===== src/rtl/golden_nonce_tx.sv =====
// Golden-nonce reporter: queues 32-bit nonces in a small FIFO and sends each one
// as a 6-byte 8N1 UART frame (A5, nonce MSB..LSB, XOR checksum).
module golden_nonce_tx #(
  parameter int baud_rate    = 9600,
  parameter int sys_clk_freq = 12000000,
  parameter int fifo_depth   = 4
) (
  input  logic                          comm_clk,
  input  logic                          reset,
  input  logic                          nonce_valid,
  input  logic [31:0]                   nonce,
  output logic                          tx_serial,
  output logic                          busy,
  output logic                          overflow,
  output logic [$clog2(fifo_depth):0]   fifo_count
);

  localparam int CLKS_PER_BIT = sys_clk_freq / baud_rate;
  localparam int PTR_W        = $clog2(fifo_depth);
  localparam int CNT_W        = PTR_W + 1;
  localparam int BCNT_W       = $clog2(CLKS_PER_BIT);

  typedef enum logic [1:0] {IDLE, START, DATA, STOP} state_t;

  state_t            state_q, state_d;
  logic [BCNT_W-1:0] bit_cnt_q, bit_cnt_d;
  logic [2:0]        bit_idx_q, bit_idx_d;
  logic [2:0]        byte_idx_q, byte_idx_d;
  logic [47:0]       frame_q, frame_d;
  logic              tx_q, tx_d;
  logic [PTR_W-1:0]  wr_ptr_q, wr_ptr_d;
  logic [PTR_W-1:0]  rd_ptr_q, rd_ptr_d;
  logic [CNT_W-1:0]  count_q, count_d;
  logic              overflow_q, overflow_d;

  logic [31:0]       mem_q [fifo_depth];
  logic [31:0]       head;
  logic [7:0]        head_chk;
  logic              push;
  logic              pop;
  logic              bit_last;

  assign head     = mem_q[rd_ptr_q];
  assign head_chk = head[31:24] ^ head[23:16] ^ head[15:8] ^ head[7:0];
  assign bit_last = (bit_cnt_q == BCNT_W'(CLKS_PER_BIT - 1));

  always_comb begin
    state_d    = state_q;
    bit_cnt_d  = bit_cnt_q;
    bit_idx_d  = bit_idx_q;
    byte_idx_d = byte_idx_q;
    frame_d    = frame_q;
    tx_d       = 1'b1;
    pop        = 1'b0;

    case (state_q)
      IDLE: begin
        if (count_q != '0) begin
          pop        = 1'b1;
          frame_d    = {8'hA5, head, head_chk};
          byte_idx_d = 3'd0;
          bit_cnt_d  = '0;
          state_d    = START;
        end
      end
      START: begin
        tx_d = 1'b0;
        if (bit_last) begin
          bit_cnt_d = '0;
          bit_idx_d = 3'd0;
          state_d   = DATA;
        end else begin
          bit_cnt_d = bit_cnt_q + BCNT_W'(1);
        end
      end
      DATA: begin
        // The byte on the wire always sits in the top octet of the frame register.
        tx_d = frame_q[40 + int'(bit_idx_q)];
        if (bit_last) begin
          bit_cnt_d = '0;
          if (bit_idx_q == 3'd7) begin
            state_d = STOP;
          end else begin
            bit_idx_d = bit_idx_q + 3'd1;
          end
        end else begin
          bit_cnt_d = bit_cnt_q + BCNT_W'(1);
        end
      end
      STOP: begin
        if (bit_last) begin
          bit_cnt_d = '0;
          if (byte_idx_q != 3'd5) begin
            byte_idx_d = byte_idx_q + 3'd1;
            frame_d    = {frame_q[39:0], 8'h00};
            state_d    = START;
          end else begin
            state_d = IDLE;
          end
        end else begin
          bit_cnt_d = bit_cnt_q + BCNT_W'(1);
        end
      end
      default: state_d = IDLE;
    endcase

    // A full FIFO still accepts a push when the head leaves on the same edge.
    push       = nonce_valid && ((count_q < CNT_W'(fifo_depth)) || pop);
    overflow_d = overflow_q || (nonce_valid && !push);
    wr_ptr_d   = push ? wr_ptr_q + PTR_W'(1) : wr_ptr_q;
    rd_ptr_d   = pop ? rd_ptr_q + PTR_W'(1) : rd_ptr_q;
    count_d    = count_q + CNT_W'(push) - CNT_W'(pop);
  end

  always_ff @(posedge comm_clk) begin
    if (push) begin
      mem_q[wr_ptr_q] <= nonce;
    end
  end

  always_ff @(posedge comm_clk or posedge reset) begin
    if (reset) begin
      state_q    <= IDLE;
      bit_cnt_q  <= '0;
      bit_idx_q  <= 3'd0;
      byte_idx_q <= 3'd0;
      frame_q    <= '0;
      tx_q       <= 1'b1;
      wr_ptr_q   <= '0;
      rd_ptr_q   <= '0;
      count_q    <= '0;
      overflow_q <= 1'b0;
    end else begin
      state_q    <= state_d;
      bit_cnt_q  <= bit_cnt_d;
      bit_idx_q  <= bit_idx_d;
      byte_idx_q <= byte_idx_d;
      frame_q    <= frame_d;
      tx_q       <= tx_d;
      wr_ptr_q   <= wr_ptr_d;
      rd_ptr_q   <= rd_ptr_d;
      count_q    <= count_d;
      overflow_q <= overflow_d;
    end
  end

  assign tx_serial  = tx_q;
  assign overflow   = overflow_q;
  assign fifo_count = count_q;
  assign busy       = (state_q != IDLE) || (count_q != '0);

endmodule


===== config.mk =====
export PLATFORM = ihp-sg13g2
export DESIGN_NAME = golden_nonce_tx
export DESIGN_NICKNAME = d
export VERILOG_FILES = /design/src/rtl/golden_nonce_tx.sv
export SDC_FILE = /design/constraint.sdc
export NUM_CORES = 1
export LEC_CHECK = 0
export ABC_CLOCK_PERIOD_IN_PS = 1700
export BUFFER_PORTS_ARGS = -buffer_cell sg13g2_buf_4
export CAP_MARGIN = 25
export CORE_ASPECT_RATIO = 1.1
export CORE_MARGIN = 30
export CORE_UTILIZATION = 55
export CTS_CLUSTER_DIAMETER = 30
export DETAILED_ROUTE_END_ITERATION = 12
export GPL_ROUTABILITY_DRIVEN = 0
export PLACE_DENSITY = 0.78
export SLEW_MARGIN = 30
export SYNTH_ARGS = -nofsm -noshare
export SYNTH_HDL_FRONTEND = slang
export SYNTH_SLANG_ARGS = --single-unit

===== constraint.sdc =====
create_clock -name comm_clk -period 1.7 [get_ports comm_clk]
set_clock_uncertainty 0.1 [all_clocks]
set_input_delay 0.085 -clock comm_clk [delete_from_list [all_inputs] [get_ports comm_clk]]
set_output_delay 0.085 -clock comm_clk [all_outputs]
set_load 0.01 [all_outputs]

After elaboration in Yosys (flattened, before gate mapping)
Memory sizes are Yosys's and may differ from the RTL's.
Index checks and enable logic that the tools add are counted.
{"block": "totals", "ram_bits": 128, "input_bits": 35, "register_bits": 76, "out_inout_bits": 6, "word_cells": 82, "latchBits": 0, "n_memories": 1, "rom_bits": 0}
{"block": "op_classes", "shift": 0, "reduce_logical": 15, "div": 0, "add_sub_neg": 8, "eq_ne": 13, "muxes": 30, "bitwise": 3, "n_mul": 0, "magnitude_cmp": 2}
{"memory": "mem_q", "words": 4, "word_bits": 32, "rd": 1, "rd_ports_with_merged_regs": 0, "wr": 1, "line_no": "36", "text": "logic [31:0] mem_q [fifo_depth];"}
{"cell": "2-to-1 mux 48 bit", "count": 3}
{"cell": "case mux 48 bit (2 select lines)", "count": 1}
{"cell": "bitwise XOR 8 bit", "count": 3}
{"cell": "2-to-1 mux 11 bit", "count": 2}
{"cell": "case mux 11 bit (2 select lines)", "count": 1}
{"cell": "2-to-1 mux 3 bit", "count": 6}
{"cell": "!= test 2 bit (second input constant)", "count": 7}
{"cell": "case mux 3 bit (2 select lines)", "count": 2}
{"cell": "adder 11 x 1 -> 11 bit (second input constant)", "count": 1}
{"cell": "== test 11 bit (second input constant)", "count": 1}
{"cell": "2-to-1 mux 2 bit", "count": 5}
{"cell": "case mux 2 bit (4 select lines)", "count": 1}
{"cell": "AND reduction 4 bit", "count": 2}
{"cell": "adder 6 x 3 -> 7 bit (first input constant)", "count": 1}
{"cell": "< comparator 7 bit (second input constant)", "count": 1}
{"cell": "2-to-1 mux 1 bit", "count": 7}
{"cell": "adder 3 x 1 -> 3 bit (second input constant)", "count": 2}
{"cell": "binary-select mux 1 bit (select 6 bit)", "count": 1}
{"cell": "nonzero test 2 bit", "count": 3}
{"cell": "AND reduction 5 bit", "count": 1}
{"cell": "adder 2 x 1 -> 2 bit (second input constant)", "count": 2}
{"cell": "== test 2 bit (second input constant)", "count": 2}
{"cell": "adder 3 x 1 -> 3 bit", "count": 1}
{"cell": "== test 3 bit (second input constant)", "count": 1}
{"cell": "11 further kinds", "count": 14}

Logic depth before layout (Yosys ltp)
{"block": "depth", "depth_word": 8, "depth_mapped": 11, "depth_no_buf": 6}

Least setup slack after synthesis
OpenSTA, ideal clock, no wires.
{"block": "synth_timing", "path_type": "register -> register", "from": "register bit_cnt_q[3]", "to": "register byte_idx_q[1]", "arrival_time_ps": 1146, "stages_incl_launch_ff": 8, "slack_ps": 328, "t_required_ps": 1474, "n_path_buf": 2, "synth_period_minus_slack_ps": 1372, "setup_time_ps": 126, "path_cell_list": "dfrbpq_1 > or4_1 > or4_1 > a221oi_1 > buf_8 > buf_16 > nand4_1 > o21ai_1"}
{"block": "synth_between", "elab_chain_cells": 3}
{"element": "start, declared", "line_no": "26", "text": "logic [BCNT_W-1:0] bit_cnt_q, bit_cnt_d;"}
{"element": "start signal, assigned", "line_no": "135", "text": "bit_cnt_q <= bit_cnt_d;"}
{"element": "== test 11 bit", "line_no": "45", "text": "assign bit_last = (bit_cnt_q == BCNT_W'(CLKS_PER_BIT - 1));"}
{"element": "!= test 2 bit (no line)"}
{"element": "AND reduction 4 bit (no line)"}
{"element": "end signal, assigned", "line_no": "137", "text": "byte_idx_q <= byte_idx_d;"}
{"element": "end, declared", "line_no": "28", "text": "logic [2:0] byte_idx_q, byte_idx_d;"}
Every way passes these cells.
A chain may end at the register's enable or synchronous reset.

Final worst setup path
{"block": "layout_timing", "from": "register bit_cnt_q[3]", "to": "register frame_q[0]"}
{"block": "layout_between", "elab_chain_cells": 3}
{"element": "== test 11 bit", "line_no": "45"}
{"element": "!= test 2 bit (no line)"}
{"element": "AND reduction 4 bit (no line)"}
{"element": "end signal, assigned", "line_no": "138", "text": "frame_q <= frame_d;"}
{"element": "end, declared", "line_no": "29", "text": "logic [47:0] frame_q, frame_d;"}
Every way passes these cells.

==> impl_metrics.ini <==
[synthesis]
ys_seq_area_share_pct = 57.0
synthCells = 753
synth-seq-cells = 204
synth_most_common_cell = dfrbpq_1
synth.area.top_cells = dfrbpq_1 57%, mux2_1 13%, mux4_1 7.4%
yosysTopAreaCell = dfrbpq_1
yosys-top-cells-count = 204 x dfrbpq_1, 128 x mux2_1, 70 x a21oi_1
synth_flop_cell = dfrbpq_1
ys_types = 35
synth.avg_cell_area_um2 = 23.3
synth_top_area_share_pct = 57.0
ys_warn_count = 1
synth_area_um2 = 17500

[floorplanning]
fp-row-count = 49
fp.dieH_um = 247
design.portCount = 41
start_util_pct = 55.7
die_w_um = 230
die_area_um2 = 57000
core_area_um2 = 31500
taps = 0

[run]
max_cap_violations = 0

[sta]
rsz0062_at_grt = false
finalHoldViolCount = 0
setup_viol = 0
maxSlewViolCount = 0
fin_tns_setup_ps = 0
period_minus_slack_ps = 1600
fanout_violations = 0
period_share_pct = 94.2
tightest_slew_ps = 331
max_freq_mhz = 625
maxSlewHeadroom_pct = 86.8

[layout]
stdcell_count = 1094
layout-drive-gt1-share_pct = 15.9
syn_to_final_growth_pct = 30.5
fin_nets = 1086
antenna_cells = 0

[worst_setup_path]
cpMostUsedCell = or4_1
crit_chain = or4_1, or4_1, a221oi_1, buf_8, buf_2, buf_1, nand2b_1, o21ai_1
arrival_ps = 1710
crit_required_ps = 1810
startpoint_type = register
cp-end-kind = register
cp_slowest_cell = or4_1
crit_type = register to register
slowest_delay_ps = 240
crit_path_max_fanout = 8

[run_status]
outcome = finished, final reports clean

[route]
drt-initial-drc-count = 267
wirelength_um = 30200
post-route-drc-count = 0
wl_per_cell_um = 27.6
drt-vias-per-instance = 5.92
drtPass1Iterations = 4
vias = 6481
ant_nets = 0

[grt]
antenna_found_initial = 0
grt_pass1_wl_um = 48300
grt_pass1_vias = 6952
grt_overflow = 0
grt.total_usage_pct = 7.22
grt_max_degree = 9

[placement]
place_inst = 955
portBuffers = 40
hpwl_um = 20500

[clock_tree]
numCtsBuffers = 59
cts_root_buf = buf_8
cts_tree = built
clk_latency_ps = 330
clockBufferDepth = 3
cts-htree-levels = 3
path_clk_slew_ps = 20
cts_sinks = 204

[power]
clkPwrFrac_pct = 31.5
seqPwrFrac_pct = 42.0
sw_frac_of_total_pct = 23.6
power.switching_uw = 5900
power_density_nw_per_um2 = 1090
p_leak_uw = 0.768
p_comb_share_pct = 26.5
power.internal_uw = 19200
ir_drop_mv = 11.0

[hold_path]
hold_class = register to register
## critical path: cells and delay by family (launching register included)
family,cells,cell delay (ps)
AOI/OAI and AO/OA,2,250
buffers and inverters,3,390
DFF,1,200
and+or+nand+nor,3,540
## metal layers
metal	vias up	routed length [um]	track usage, %
Metal1	3377	-	-
Metal2	2986	17100	19.2
Metal3	118	12300	10.5
Metal4	0	883	0.0687
Metal5	-	0	0
## power groups by stage
stage,Clock (uW),Combinational (uW),Sequential (uW)
after floorplan,0,5450,10200
after global placement,0,6240,10500
after detailed placement,0,6390,10500
after CTS,7930,6620,10500
after global routing,8140,7200,10700
final,7900,6630,10500
## repair_timing
| action | in CTS | in global routing |
|---|---|---|
| hold buffers | 34 | 0 |
| setup buffers | 0 | 1 |
| endpoints found under the hold margin | 133 | 0 |
| setup endpoints to repair | 0 | 8 |
| resized for setup | 0 | 3 |
## placed cells by master (no fill, tap or decap), types with 34 or more instances in the layout
cell           netlist  routed
dfrbpq_1           204     204
mux2_1             128     128
tiehi                1     128
a21oi_1             70      70
buf_1               18      64
buf_16               2      57
nor2_1              43      43
buf_4               18      43
and2_1              37      37
o21ai_1             36      36
mux4_1              34      34
dlygate4sd3_1        0      34
## through the flow
stage / utilization [%] / worst slack [ps] / instance area, um2 / total power (uW) / hold WS, ps
floorplan: - / 328 / 18500 / 15600 / 116
global placement: 60.6 / 146 / 19100 / 16700 / 177
detailed placement: 60.6 / 105 / 19100 / 16900 / 178
CTS: 72.7 / 45.3 / 22900 / 25100 / 176
global route: 72.8 / 9.61 / 22900 / 26000 / 190
finish: 72.8 / 99.0 / 22900 / 25100 / 175
## cell families after synthesis
kind of cell              count (synthesis)  share of synthesized area [%]
xor gates and xnor gates                 32                           2.65
muxes                                   162                           20.6
buffers and inverters                    78                           5.21
AOI/OAI and AO/OA                       124                           6.89
DFF                                     204                           57.0
other                                     1                         0.0414
and+or+nand+nor                         152                           7.62
## area by class of cell
type | instances | area (um2)
multi-input cells | 470 | 6630
repair buffers | 167 | 1970
tie cells | 128 | 929
clock buffers | 79 | 3100
clock inverters | 25 | 161
inverters | 21 | 116
fillers | 1192 | 8570
flip-flops and latches | 204 | 9990
## flip-flops by register name, indices dropped and copies added, names as in the netlist
signal      flops
byte_idx_q      3
overflow        1
frame_q        48
tx_serial       1
bit_cnt_q      11
rd_ptr_q        2
mem_q         128
state_q         2
wr_ptr_q        2
fifo_count      3
bit_idx_q       3
## path summary, 6_finish.rpt
kind	slack [ps]	start	cells past startpoint	end
min reg2reg	170	frame_q[36]$_DFFE_PP0P_	2	frame_q[44]$_DFFE_PP0P_
max in group asynchronous	630	reset	5	bit_cnt_q[9]$_DFFE_PP0P_
max	100	bit_cnt_q[3]$_DFFE_PP0P_	8	frame_q[0]$_DFFE_PP0P_
min in group asynchronous	330	reset	3	frame_q[34]$_DFFE_PP0P_
max reg2reg	100	bit_cnt_q[3]$_DFFE_PP0P_	8	frame_q[0]$_DFFE_PP0P_
min	170	frame_q[36]$_DFFE_PP0P_	2	frame_q[44]$_DFFE_PP0P_
Power figures use the tool's default switching activity.
